--- src/rtl/lagarto_plic_pkg.sv ---
// rtl/lagarto_plic_pkg.sv - Shared types and constants for the Lagarto PLIC.
package lagarto_plic_pkg;

    localparam int unsigned INTERRUPT_ID_WIDTH = 5;

    typedef logic [INTERRUPT_ID_WIDTH-1:0] interrupt_id_t;

    localparam interrupt_id_t NO_INTERRUPT_ID = '0;

    localparam int unsigned DEFAULT_CLAIM_TIMEOUT_CYCLES = 1024;

    typedef enum logic [1:0] {
        IDLE     = 2'd0,
        CLAIMED  = 2'd1,
        COMPLETE = 2'd2
    } plic_target_state_t;

endpackage

--- src/rtl/lagarto_plic_claim_timer.sv ---
// rtl/lagarto_plic_claim_timer.sv - Open-claim age counter with expiry strobe.
// Only instantiated when LAGARTO_PLIC_CLAIM_TIMEOUT_EN is defined.
module lagarto_plic_claim_timer
    import lagarto_plic_pkg::*;
#(
    parameter int unsigned TIMEOUT_CYCLES = DEFAULT_CLAIM_TIMEOUT_CYCLES
) (
    input  logic clk_i,
    input  logic rst_i,
    input  logic start_i,
    input  logic clear_i,
    output logic expire_o
);

    localparam int unsigned COUNT_WIDTH = $clog2(TIMEOUT_CYCLES + 1);
    localparam logic [COUNT_WIDTH-1:0] LAST_COUNT = COUNT_WIDTH'(TIMEOUT_CYCLES - 1);

    logic [COUNT_WIDTH-1:0] r_count;

    // Saturates at the last count so a stalled claim never wraps back to zero.
    always_ff @(posedge clk_i or posedge rst_i) begin
        if (rst_i) begin
            r_count <= '0;
        end else if (clear_i) begin
            r_count <= '0;
        end else if (start_i && (r_count != LAST_COUNT)) begin
            r_count <= r_count + 1'b1;
        end
    end

    assign expire_o = start_i && !clear_i && (r_count == LAST_COUNT);

endmodule

--- src/rtl/lagarto_plic_target.sv ---
// rtl/lagarto_plic_target.sv - Hart-side PLIC claim/complete controller.
// Optional forced completion of stale claims under LAGARTO_PLIC_CLAIM_TIMEOUT_EN.
module lagarto_plic_target
    import lagarto_plic_pkg::*;
#(
    parameter int unsigned NUMBER_OF_INTERRUPT_SOURCES = 2,
    parameter int unsigned CLAIM_TIMEOUT_CYCLES        = DEFAULT_CLAIM_TIMEOUT_CYCLES
) (
    input  logic          clk_i,
    input  logic          rst_i,
    input  logic          interrupt_notification_i,
    input  interrupt_id_t interrupt_id_i,
    output logic          interrupt_claim_complete_o,
    output logic          meip_o,
    input  logic          claim_req_i,
    output logic          claim_valid_o,
    output interrupt_id_t claim_id_o,
    input  logic          complete_req_i,
    input  interrupt_id_t complete_id_i,
    output logic          complete_ack_o,
    output logic          timeout_o
);

    localparam interrupt_id_t MAX_ID = interrupt_id_t'(NUMBER_OF_INTERRUPT_SOURCES);

    plic_target_state_t r_state;
    plic_target_state_t w_state_d;
    interrupt_id_t      r_claimed_id;
    interrupt_id_t      w_claimed_id_d;
    interrupt_id_t      r_claim_id;
    interrupt_id_t      w_claim_id_d;
    logic               r_claim_valid;
    logic               r_complete_ack;
    logic               r_meip;
    logic               w_id_legal;
    logic               w_grant;
    logic               w_match;
    logic               w_expire;
    logic               w_force;

    assign w_id_legal = (interrupt_id_i != NO_INTERRUPT_ID) && (interrupt_id_i <= MAX_ID);

    // A simultaneous complete wins; the claim is then answered with no ID.
    assign w_grant = claim_req_i && !complete_req_i && (r_state != CLAIMED)
                     && interrupt_notification_i && w_id_legal;

    assign w_match = complete_req_i && (r_state == CLAIMED) && (complete_id_i == r_claimed_id);
    assign w_force = (r_state == CLAIMED) && w_expire && !w_match;

    assign w_claim_id_d = w_grant ? interrupt_id_i : NO_INTERRUPT_ID;

    always_comb begin
        w_state_d      = r_state;
        w_claimed_id_d = r_claimed_id;
        case (r_state)
            IDLE: begin
                if (w_grant) begin
                    w_state_d      = CLAIMED;
                    w_claimed_id_d = interrupt_id_i;
                end
            end
            CLAIMED: begin
                if (w_match || w_expire) begin
                    w_state_d = COMPLETE;
                end
            end
            COMPLETE: begin
                if (w_grant) begin
                    w_state_d      = CLAIMED;
                    w_claimed_id_d = interrupt_id_i;
                end else begin
                    w_state_d      = IDLE;
                    w_claimed_id_d = NO_INTERRUPT_ID;
                end
            end
            default: begin
                w_state_d      = IDLE;
                w_claimed_id_d = NO_INTERRUPT_ID;
            end
        endcase
    end

    always_ff @(posedge clk_i or posedge rst_i) begin
        if (rst_i) begin
            r_state        <= IDLE;
            r_claimed_id   <= NO_INTERRUPT_ID;
            r_claim_id     <= NO_INTERRUPT_ID;
            r_claim_valid  <= 1'b0;
            r_complete_ack <= 1'b0;
            r_meip         <= 1'b0;
        end else begin
            r_state        <= w_state_d;
            r_claimed_id   <= w_claimed_id_d;
            r_claim_valid  <= claim_req_i;
            r_complete_ack <= complete_req_i;
            if (claim_req_i) begin
                r_claim_id <= w_claim_id_d;
            end
            // Qualifying with the next state keeps meip low for the whole claim.
            r_meip <= interrupt_notification_i && (w_state_d == IDLE);
        end
    end

`ifdef LAGARTO_PLIC_CLAIM_TIMEOUT_EN
    logic r_timeout;

    lagarto_plic_claim_timer #(
        .TIMEOUT_CYCLES (CLAIM_TIMEOUT_CYCLES)
    ) u_claim_timer (
        .clk_i    (clk_i),
        .rst_i    (rst_i),
        .start_i  (r_state == CLAIMED),
        .clear_i  (r_state != CLAIMED),
        .expire_o (w_expire)
    );

    always_ff @(posedge clk_i or posedge rst_i) begin
        if (rst_i) begin
            r_timeout <= 1'b0;
        end else if (w_force) begin
            r_timeout <= 1'b1;
        end
    end

    assign timeout_o = r_timeout;
`else
    assign w_expire  = 1'b0;
    assign timeout_o = 1'b0;
`endif

    assign interrupt_claim_complete_o = (r_state == COMPLETE);
    assign meip_o                     = r_meip;
    assign claim_valid_o              = r_claim_valid;
    assign claim_id_o                 = r_claim_id;
    assign complete_ack_o             = r_complete_ack;

endmodule

--- config.mk ---
export PLATFORM = ihp-sg13g2
export DESIGN_NAME = lagarto_plic_target
export DESIGN_NICKNAME = d
export VERILOG_FILES = /design/src/rtl/lagarto_plic_pkg.sv /design/src/rtl/lagarto_plic_claim_timer.sv /design/src/rtl/lagarto_plic_target.sv
export SDC_FILE = /design/constraint.sdc
export NUM_CORES = 1
export LEC_CHECK = 0
export BUFFER_PORTS_ARGS = -buffer_cell sg13g2_buf_2
export CAP_MARGIN = 40
export CORE_AREA = 30 30 93 96
export CTS_BUF_LIST = sg13g2_buf_16
export DETAILED_ROUTE_END_ITERATION = 10
export DIE_AREA = 0 0 123 126
export PLACE_DENSITY_LB_ADDON = 0.08
export SYNTH_ARGS = -nofsm -noshare
export SYNTH_HDL_FRONTEND = slang
export SYNTH_SLANG_ARGS = --single-unit
--- constraint.sdc ---
create_clock -name clk_i -period 1.1 [get_ports clk_i]
set_clock_uncertainty 0.05 [all_clocks]
set_input_delay 0 -clock clk_i [delete_from_list [all_inputs] [get_ports clk_i]]
set_output_delay 0 -clock clk_i [all_outputs]
set_load 0.02 [all_outputs]
==> reports/qor.csv, run 1 <==
stage,metric,value,unit
drt,drcViolationCount,0,
timing,max_freq,1.212,GHz
synth,synthTopCellsByArea,"dfrbpq_1, nand2b_1, xnor2_1",
synth,yosys_warnings,1,
floorplan,ios,25,
floorplan,rows,17,
cts,cts_buffer_depth,2,
global_routing,grt_pass1_vias,464,
timing,fin_crit,825.1,ps
hold_path,hold_class,in2reg,
timing,slew_violations,0,
cells_and_area,drive_gt1_share,30.86,%
drt,wirelength,2.267,mm
power_and_ir_drop,internal_power,0.001160,W
global_routing,grt-ovfl-total,0,
global_routing,grt_max_degree,9,
synth,synthMuxAreaShare,3.610,%
setup_path,end_kind,register,
timing,setup_tns,0,ps
timing,finalWorstSetupSlack,274.9,ps
placement,gp_routability_congestion,0.5026,
floorplan,core-area,0.004010,sq mm
synth,yosys.area_share.simple,21.12,%
placement,port_buffers,20,
synth,synthFlopType,dfrbpq_1,
power_and_ir_drop,p_per_area,1011,mW/mm^2
floorplan,start_util,25.07,%
placement,hpwl,1.907,mm
cells_and_area,fillCellCount,275,
timing,fin_crit_sh,75.01,%
cts,tritoncts,done,
synth,synth_area,0.001005,sq mm
timing,hold_viol,0,
cts,clk_latency,120,ps
cells_and_area,nets,98,
synth,synth_common_cells,"dfrbpq_1, nand2b_1, inv_1",
synth,ys_ff_latch,12,
synth,synth_most_common_cell,dfrbpq_1,
power_and_ir_drop,share_comb_of_total_power,10.8,%
setup_path,cp_max_fo,2,
drt,drt-pass1-iter-count,2,
cts,cts_sinks,12,
synth,syn_avg_cell_area,18.28,sq um
synth,synthCells,55,
cts,htree_levels,1,
power_and_ir_drop,seqPwrFrac,51.4,%
cells_and_area,instances_no_fill,81,
drt,vias_per_cell,4.988,
setup_path,setup.worst_path.start_class,register,
power_and_ir_drop,ir_drop,0.005979,V
timing,setup_violations,0,
power_and_ir_drop,netSwitchingFraction,16.43,%
drt,drt_iter0_drc,5,
timing,rsz0062_at_grt,no,
floorplan,die_y,126,microns
placement,dp_cells,75,
cts,cts_setup_buffers,0,
synth,yosysUniqueCellTypes,15,
power_and_ir_drop,p_clk_share,37.8,%
global_routing,grt.total_usage,2.107,%
cts,clock-root-buffer,buf_16,
floorplan,num_tap_cells,0,
run_status,status,"finished, final reports clean",
cells_and_area,syn2layout_area_growth,36.64,%
floorplan,fp.dieW,123,microns
cts,cts_inserted_buffers,3,
drt,ant_nets,0,
synth,synth_comb_area_leader,simple AND/OR/NAND/NOR gates,
global_routing,grt_pass1_wl,3.333,mm
timing,drv_fanout,0,
synth,synth-seq-area-share,58.48,%
drt,num_vias,404,
drt,wl_per_cell,27.99,microns
setup_path,path_class,reg2reg,
synth,yosysTopAreaCellShare,58.48,%
synth,synth-xor-area-share,7.220,%
cts,clk_pin_slew,20,ps
flow_run,drv_cap,0,
setup_path,required,1050,ps
power_and_ir_drop,leakage,171.3,nW
power_and_ir_drop,switching_power,0.0002282,W
timing,tightest_slew,243.7,ps
placement,place_ws,141.5,ps
floorplan,dieArea,0.01550,sq mm
cells_and_area,diodes,0,
synth,synth_compound_area_share,2.708,%
synth,yosysTopAreaCell,dfrbpq_1,
global_routing,antenna_found_initial,0,
cells_and_area,utilization,34.25,%
setup_path,arrival,770,ps
timing,relSlewSlack,90.28,%
state kept, by name, summed over array words and instances, names as in the netlist:
register,count
claim_id_o,2
claim_valid_o,1
complete_ack_o,1
meip_o,1
r_claimed_id,5
r_state,2
worst max-delay path: stages, from the launching register on:
cell and delay, ps:
dfrbpq_1 190, xnor2_1 90, nand4_1 170, o21ai_1 130, nand2b_1 80
cell usage in the layout (no fill, tap or decap), types with 4 or more instances in the layout:
master / instances
inv_1: 6
buf_2: 21
dfrbpq_1: 12
tielo: 4
xnor2_1: 5
nor3_1: 5
nand2b_1: 9
power groups by stage:
stage	Clock (W)	Combinational, W	Sequential [W]
6_report	0.000525	0.000150	0.000714
3_5_place_dp	0	0.000146	0.000720
4_1_cts	0.000532	0.000153	0.000716
5_1_grt	0.000552	0.000166	0.000723
2_1_floorplan	0	0.0000958	0.000716
3_3_place_gp	0	0.000146	0.000720
timing repair:
action,4_1_cts,5_1_grt
hold buffers,3,0
hold endpoints to repair,3,0
gates resized for setup,0,0
cell families after synthesis:
logic type | count (synthesis)
and+or+nand+nor | 22
DFF | 12
buffers and inverters | 10
xor gates and xnor gates | 5
AOI/OAI and AO/OA | 3
muxes | 2
other | 1
path summary, 6_finish.rpt:
check	startpoint	end	slack, ps	depth (start not counted)
max in group asynchronous	rst_i	complete_ack_o	670	3
max	r_claimed_id[3]	r_state[0]	270	4
min in group asynchronous	rst_i	r_claimed_id[4]	130	2
min reg2reg	r_claimed_id[4]	r_claimed_id[4]	230	2
max reg2reg	r_claimed_id[3]	r_state[0]	270	4
min	complete_req_i	r_state[1]	20	3
per-layer routing:
layer | GRT usage, % | wire [microns] | vias up
Metal1 | - | - | 231
Metal2 | 5.587 | 1325 | 173
Metal3 | 3.152 | 942 | 0
Metal4 | 0 | 0 | 0
Metal5 | 0 | 0 | -
per-stage QoR:
stage / power [W] / hold slack (ps) / cell area, sq um
floorplan: 0.0008121 / -17.77 / 1027
global placement: 0.0008659 / 61.96 / 1188
detailed placement: 0.0008655 / 60.08 / 1188
CTS: 0.001400 / 13.94 / 1374
global route: 0.001440 / 30.73 / 1374
finish: 0.001389 / 15.49 / 1374
cell type report:
class                      instances  area [sq um]  share of cell area (%)
sequential                        12         587.9                   42.80
inverter                           6         32.66                   2.378
timing repair buffer              24         239.5                   17.44
clock buffer                       3         136.1                   9.908
multi-input combinational         32         348.4                   25.36
tie                                4         29.03                   2.114
(Power assumes the default switching activity.)
==> run 2: changes to the inputs <==
==> constraint.sdc (replaced) <==
create_clock -name clk_i -period 0.8 [get_ports clk_i]
set_clock_uncertainty 0.05 [all_clocks]
set_input_delay 0 -clock clk_i [delete_from_list [all_inputs] [get_ports clk_i]]
set_output_delay 0 -clock clk_i [all_outputs]
set_load 0.02 [all_outputs]
==> run 2 against run 1 <==
Compared with the run above: maximum frequency up 4.7%; register-to-register slack worse by 260 ps; final area up 5.7%; utilization up 1.9 points; worst hold slack worse by 10 ps; combinational power up 55%; largest power group unchanged.
==> reports/qor.csv, run 2 (synthesized netlist as in run 1, its figures left out) <==
stage,metric,value,unit,change
placement,port_buffers,20,,unchanged
timing,rsz0062_at_grt,yes,,was no
placement,hpwl,1.945,mm,was 1.907 mm
floorplan,ios,25,,unchanged
drt,top_layer,Metal4,,was Metal3
placement,dp_cells,82,,was 75
power_and_ir_drop,p_per_area,1342,mW/mm^2,was 1011 mW/mm^2
drt,drt_iter0_drc,17,,was 5
setup_path,path_class,reg2reg,,unchanged
global_routing,grt-ovfl-total,0,,unchanged
timing,fin_crit_sh,98.54,%,was 75.01%
power_and_ir_drop,share_comb_of_total_power,12.0,%,was 10.8%
cells_and_area,final_common_cell,buf_2,,unchanged
hold_path,hold_class,in2reg,,unchanged
global_routing,grt_pass1_wl,3.427,mm,was 3.333 mm
cts,clk_pin_slew,20,ps,about the same
placement,gp_routability_congestion,0.4924,,was 0.5026
cells_and_area,diodes,0,,unchanged
drt,routed-wl-metal4,3,microns,was 0 microns
cells_and_area,instances_no_fill,88,,was 81
cells_and_area,fillCellCount,269,,was 275
timing,hold_slack,5.150,ps,was 15.49 ps
cells_and_area,largest_reg_flops,5,,unchanged
timing,setup_violations,0,,unchanged
floorplan,start_util,25.07,%,unchanged
cells_and_area,syn2layout_area_growth,44.40,%,was 36.64%
power_and_ir_drop,leakage,168.3,nW,was 171.3 nW
timing,slew_violations,0,,unchanged
global_routing,grt_pass1_vias,495,,was 464
floorplan,num_tap_cells,0,,unchanged
flow_run,drv_cap,0,,unchanged
cells_and_area,drive_gt1_share,35.23,%,was 30.86%
power_and_ir_drop,internal_power,0.001626,W,was 0.001160 W
power_and_ir_drop,netSwitchingFraction,16.52,%,was 16.43%
drt,wl_metal3,984,microns,was 942 microns
cells_and_area,max_flop_register,r_claimed_id,,unchanged
cts,tritoncts,done,,unchanged
floorplan,core-area,0.004010,sq mm,unchanged
cts,htree_levels,1,,unchanged
drt,drcViolationCount,0,,unchanged
setup_path,end_kind,register,,unchanged
floorplan,fp.dieW,123,microns,unchanged
timing,hold_viol,0,,unchanged
drt,drt-metal2-wl,1.344,mm,was 1.325 mm
power_and_ir_drop,ir_drop,0.005359,V,was 0.005979 V
cts,cts_buffer_depth,2,,unchanged
timing,relSlewSlack,91.67,%,was 90.28%
cells_and_area,nets,105,,was 98
drt,wl_per_cell,26.50,microns,was 27.99 microns
setup_path,cp_max_fo,2,,unchanged
cts,cts_sinks,12,,unchanged
drt,num_vias,424,,was 404
setup_path,required,750,ps,was 1050 ps
drt,ant_nets,0,,unchanged
drt,wirelength,2.332,mm,was 2.267 mm
global_routing,antenna_found_initial,0,,unchanged
floorplan,dieArea,0.01550,sq mm,unchanged
cells_and_area,final_cell_mix,"buf_2, nand2b_1, dfrbpq_1, buf_1, inv_1",,"was buf_2, dfrbpq_1, nand2b_1"
timing,tightest_slew,208.8,ps,was 243.7 ps
timing,max_freq,1.269,GHz,was 1.212 GHz
timing,drv_fanout,0,,unchanged
setup_path,arrival,740,ps,was 770 ps
power_and_ir_drop,switching_power,0.0003219,W,was 0.0002282 W
floorplan,rows,17,,unchanged
cts,cts_inserted_buffers,3,,unchanged
floorplan,die_y,126,microns,unchanged
global_routing,grt_max_degree,8,,was 9
power_and_ir_drop,seqPwrFrac,51.0,%,was 51.4%
global_routing,grt.total_usage,2.120,%,was 2.107%
setup_path,setup.worst_path.start_class,register,,unchanged
cts,clk_latency,120,ps,about the same
power_and_ir_drop,p_clk_share,37.0,%,was 37.8%
cts,clock-root-buffer,buf_16,,unchanged
drt,drt-pass1-iter-count,3,,was 2
run_status,status,"finished, final reports clean",,unchanged
timing,fin_crit,788.3,ps,was 825.1 ps
drt,vias_per_cell,4.818,,was 4.988
[run 2: what timing repair did]
item	in CTS	in global routing
gates resized for setup	0	7
hold buffers	1	0
endpoints found under the hold margin	1	0
setup endpoints to repair	0	4
setup buffers	0	2
[run 2: metal layers]
layer / track usage (%) / vias up
Metal1: - / 247
Metal2: 5.139 / 175
Metal3: 3.534 / 2
Metal4: 0 / 0
Metal5: 0 / -
[run 2: critical path, stage by stage, from the launching register on]
cell and delay, ps:
dfrbpq_2 190, xnor2_1 80, nand4_1 160, o21ai_1 130, nand2b_1 70
[run 2: worst paths after layout]
| kind | slack, ps | startpoint | depth (start not counted) | endpoint |
|---|---|---|---|---|
| max in group asynchronous | 380 | rst_i | 3 | meip_o |
| max reg2reg | 10 | r_claimed_id[2] | 4 | r_state[0] |
| min in group asynchronous | 200 | rst_i | 2 | r_claimed_id[3] |
| max | 10 | r_claimed_id[2] | 4 | r_state[0] |
| min | 5 | claim_req_i | 2 | claim_valid_o |
| min reg2reg | 230 | r_claimed_id[3] | 2 | r_claimed_id[3] |
[run 2: area by class of cell]
class / count / area [sq um] / share of cell area [%]
flip-flops and latches: 12 / 595.1 / 41.00
inverters: 6 / 32.66 / 2.250
clock buffers: 3 / 136.1 / 9.375
repair buffers: 31 / 303.0 / 20.88
tie cells: 4 / 29.03 / 2.000
multi-input cells: 32 / 355.6 / 24.50
[run 2: power groups by stage]
stage               Combinational (W)  Clock (W)  Sequential [W]
CTS                          0.000213   0.000733        0.000981
floorplan                    0.000132          0        0.000985
detailed placement           0.000209          0        0.000986
global route                 0.000267   0.000757         0.00100
global placement             0.000210          0        0.000986
finish                       0.000233   0.000721        0.000993
[run 2: through the flow]
stage | util (%) | setup slack (ps) | cell area [sq um] | power, W | TNS [ps]
global placement | 31.27 | -71.68 | 1254 | 0.001196 | -389.7
floorplan | - | 9.299 | 1027 | 0.001117 | 0
detailed placement | 31.27 | -74.02 | 1254 | 0.001194 | -427.4
CTS | 35.07 | 8.174 | 1406 | 0.001927 | 0
global route | 36.20 | -25.71 | 1452 | 0.002025 | -84.09
finish | 36.20 | 11.69 | 1452 | 0.001948 | 0
==> run 3: changes to the inputs <==
--- a/config.mk
+++ b/config.mk
@@ -5,10 +5,12 @@
 export SDC_FILE = /design/constraint.sdc
 export NUM_CORES = 1
 export LEC_CHECK = 0
+export ABC_AREA = 1
 export BUFFER_PORTS_ARGS = -buffer_cell sg13g2_buf_2
 export CAP_MARGIN = 40
 export CORE_AREA = 30 30 93 96
 export CTS_BUF_LIST = sg13g2_buf_16
+export CTS_CLUSTER_SIZE = 5
 export DETAILED_ROUTE_END_ITERATION = 10
 export DIE_AREA = 0 0 123 126
 export PLACE_DENSITY_LB_ADDON = 0.08
==> run 3 against run 2 <==
Compared with the run above: global-route usage increased by 0.064 points; largest power group unchanged; synthesized cell count increased by 20%; worst setup slack got worse by 7.0 ps; utilization increased by 0.72 points; highest routed layer unchanged; register-to-register slack about the same; final area increased by 2.0%; critical path type unchanged; critical path depth increased by 3.
==> reports/qor.csv, run 3 <==
stage,metric,value,unit,change
synth,synth-xor-area-share,5.517,%,was 7.220%
power_and_ir_drop,share_comb_of_total_power,9.7,%,was 12.0%
cts,clock-root-buffer,buf_16,,unchanged
power_and_ir_drop,seqPwrFrac,49.4,%,was 51.0%
timing,tightest_slew,215.0,ps,was 208.8 ps
global_routing,grt_pass1_vias,538,,was 495
power_and_ir_drop,total_power,0.001773,W,was 0.001948 W
power_and_ir_drop,internal_power,0.001490,W,was 0.001626 W
setup_path,setup.worst_path.start_class,register,,unchanged
power_and_ir_drop,ir_drop,0.006859,V,was 0.005359 V
timing,drv_fanout,0,,unchanged
floorplan,core-area,0.004010,sq mm,unchanged
power_and_ir_drop,leakage,164.5,nW,was 168.3 nW
hold_path,worstHoldStart,claim_req_i,,unchanged
cts,cts_sinks,12,,unchanged
synth,synthTopCellsByArea,"dfrbpq_1, nand2_1, nand3_1",,"was dfrbpq_1, nand2b_1, xnor2_1"
global_routing,grt_pass1_wl,3.484,mm,was 3.427 mm
synth,yosysTopAreaCellShare,55.86,%,was 58.48%
setup_path,worstReg2RegEnd,r_claimed_id[1],,was r_state[0]
timing,max_freq,1.257,GHz,was 1.269 GHz
timing,rsz0062_at_grt,yes,,unchanged
global_routing,grt_use_metal4,0,%,unchanged
global_routing,antenna_found_initial,0,,unchanged
synth,yosysTopAreaCell,dfrbpq_1,,unchanged
setup_path,regToRegStartpoint,r_state[1],,was r_claimed_id[2]
hold_path,hold_class,in2reg,,unchanged
global_routing,top_usage_layer,Metal2,,unchanged
cells_and_area,max_flop_register,r_claimed_id,,unchanged
placement,port_buffers,20,,unchanged
cells_and_area,syn2layout_area_growth,40.69,%,was 44.40%
cts,tritoncts,done,,unchanged
floorplan,start_util,26.24,%,was 25.07%
cells_and_area,utilization,36.92,%,was 36.20%
floorplan,fp.dieW,123,microns,unchanged
global_routing,grt_max_degree,8,,unchanged
synth,synth_area,0.001052,sq mm,was 0.001005 sq mm
timing,fin_crit,795.3,ps,was 788.3 ps
global_routing,metal2_usage,5.109,%,was 5.139%
placement,gp_routability_congestion,0.4940,,was 0.4924
flow_run,drv_cap,0,,unchanged
drt,drt-pass1-iter-count,2,,was 3
cells_and_area,fillCellCount,275,,was 269
power_and_ir_drop,p_clk_share,40.9,%,was 37.0%
setup_path,rr_worst_depth,7,,was 4
timing,relSlewSlack,91.42,%,was 91.67%
cts,htree_levels,1,,unchanged
floorplan,dieArea,0.01550,sq mm,unchanged
setup_path,cp_max_fo,4,,was 2
synth,synthFlopType,dfrbpq_1,,unchanged
cts,clk_latency,120,ps,about the same
timing,slew_violations,0,,unchanged
hold_path,holdPathStages,2,,unchanged
placement,place_ws,3.642,ps,was -74.02 ps
drt,ant_nets,0,,unchanged
setup_path,arrival,750,ps,was 740 ps
synth,yosys.area_share.simple,26.55,%,was 21.12%
synth,synth_common_cells,"dfrbpq_1, nand2_1, inv_1",,"was dfrbpq_1, nand2b_1, inv_1"
setup_path,required,750,ps,about the same
timing,fin_crit_sh,99.41,%,was 98.54%
synth,synthCells,66,,was 55
synth,synth_compound_area_share,3.448,%,was 2.708%
cells_and_area,stdcell_area,0.001481,sq mm,was 0.001452 sq mm
drt,num_vias,448,,was 424
cts,cts_buffer_depth,2,,unchanged
synth,ys_ff_latch,12,,unchanged
cells_and_area,final_cell_mix,"buf_2, dfrbpq_1, nand2_1",,"was buf_2, nand2b_1, dfrbpq_1, buf_1, inv_1"
placement,hpwl,1.966,mm,was 1.945 mm
hold_path,holdPathEnd,claim_id_o[1],,was claim_valid_o
cells_and_area,instances_no_fill,97,,was 88
setup_path,r2r_slack,5,ps,was 10 ps
cells_and_area,largest_reg_flops,5,,unchanged
drt,vias_per_cell,4.619,,was 4.818
synth,synth_comb_area_leader,simple AND/OR/NAND/NOR gates,,unchanged
timing,hold_viol,0,,unchanged
placement,postPlaceCellArea,0.001301,sq mm,was 0.001254 sq mm
drt,drt_iter0_drc,23,,was 17
setup_path,end_kind,register,,unchanged
cts,cts_inserted_buffers,3,,unchanged
synth,synth-seq-area-share,55.86,%,was 58.48%
floorplan,rows,17,,unchanged
power_and_ir_drop,p_per_area,1197,mW/mm^2,was 1342 mW/mm^2
cells_and_area,final_common_cell,buf_2,,unchanged
global_routing,grt.total_usage,2.184,%,was 2.120%
global_routing,grt-ovfl-total,0,,unchanged
cells_and_area,drive_gt1_share,37.11,%,was 35.23%
drt,wirelength,2.307,mm,was 2.332 mm
floorplan,die_y,126,microns,unchanged
drt,wl_per_cell,23.78,microns,was 26.50 microns
synth,synth_most_common_cell,dfrbpq_1,,unchanged
timing,finalWorstSetupSlack,4.713,ps,was 11.69 ps
setup_path,path_class,reg2reg,,unchanged
timing,setup_violations,0,,unchanged
power_and_ir_drop,switching_power,0.0002826,W,was 0.0003219 W
run_status,status,"finished, final reports clean",,unchanged
drt,drcViolationCount,0,,unchanged
synth,yosysUniqueCellTypes,17,,was 15
power_and_ir_drop,netSwitchingFraction,15.94,%,was 16.52%
placement,dp_cells,92,,was 82
global_routing,grtUsagemetal3,3.782,%,was 3.534%
cells_and_area,nets,114,,was 105
synth,yosys_warnings,1,,unchanged
cts,clk_pin_slew,20,ps,about the same
floorplan,num_tap_cells,0,,unchanged
synth,synthMuxAreaShare,0,%,was 3.610%
synth,syn_avg_cell_area,15.94,sq um,was 18.28 sq um
floorplan,ios,25,,unchanged
cells_and_area,diodes,0,,unchanged
## run 3: per-layer routing
layer	share of wire (%)	wire, microns
Metal2	51	1178
Metal3	48	1109
Metal4	0.87	20
Metal5	0	0
## run 3: timing repair
action	CTS	global route
pin swaps	0	1
resized for setup	1	3
hold buffers	2	0
endpoints found under the hold margin	2	0
setup buffers	0	0
endpoints found under the setup margin	4	9
## run 3: worst max-delay path by stage
stage,end,start,slack (ps),cells after the start
after global routing,r_claimed_id[1],r_state[1],-70,8
final,r_claimed_id[1],r_state[1],5,7
after global placement,r_claimed_id[1],r_state[1],2,7
after detailed placement,r_claimed_id[1],r_state[1],4,7
after CTS,r_claimed_id[1],r_state[1],-0.7,8
after floorplan,r_claimed_id[0],r_state[1],20,7
## run 3: final cells by class
type	count	area, sq um	area share (%)
Multi-Input combinational cell	40	382.8	25.86
Sequential cell	12	589.7	39.83
Inverter	9	54.43	3.676
Tie cell	4	29.03	1.961
Timing Repair Buffer	29	288.5	19.49
Clock buffer	3	136.1	9.191
## run 3: cells by family (layout without fill, tap and decap cells)
group / Yosys count / count (layout)
AND/OR/NAND/NOR: 32 / 32
other: 1 / 4
XOR/XNOR: 4 / 4
flip-flops: 12 / 12
buffers and inverters: 13 / 41
AO/OA/AOI/OAI: 4 / 4
## run 3: critical path: stages, from the launching register on
cell and delay, ps:
dfrbpq_2 190, inv_4 30, nand2_2 30, nand2_2 60, nor2_2 60, and2_2 130
nand3_1 80, nand2_1 50
## run 3: power by group through the flow
| stage | sequential [W] | clock, W | combinational, W |
|---|---|---|---|
| after CTS | 0.000876 | 0.000735 | 0.000176 |
| after floorplan | 0.000888 | 0 | 0.0000806 |
| after global routing | 0.000880 | 0.000756 | 0.000196 |
| after global placement | 0.000880 | 0 | 0.000170 |
| after detailed placement | 0.000881 | 0 | 0.000168 |
| final | 0.000876 | 0.000724 | 0.000173 |
## run 3: metrics by stage
stage / hold slack, ps / TNS [ps]
after floorplan: -17.77 / 0
after global placement: 69.01 / 0
after CTS: 1.156 / -0.7041
final: 1.010 / 0
after global routing: 21.32 / -383.8
after detailed placement: 66.93 / 0
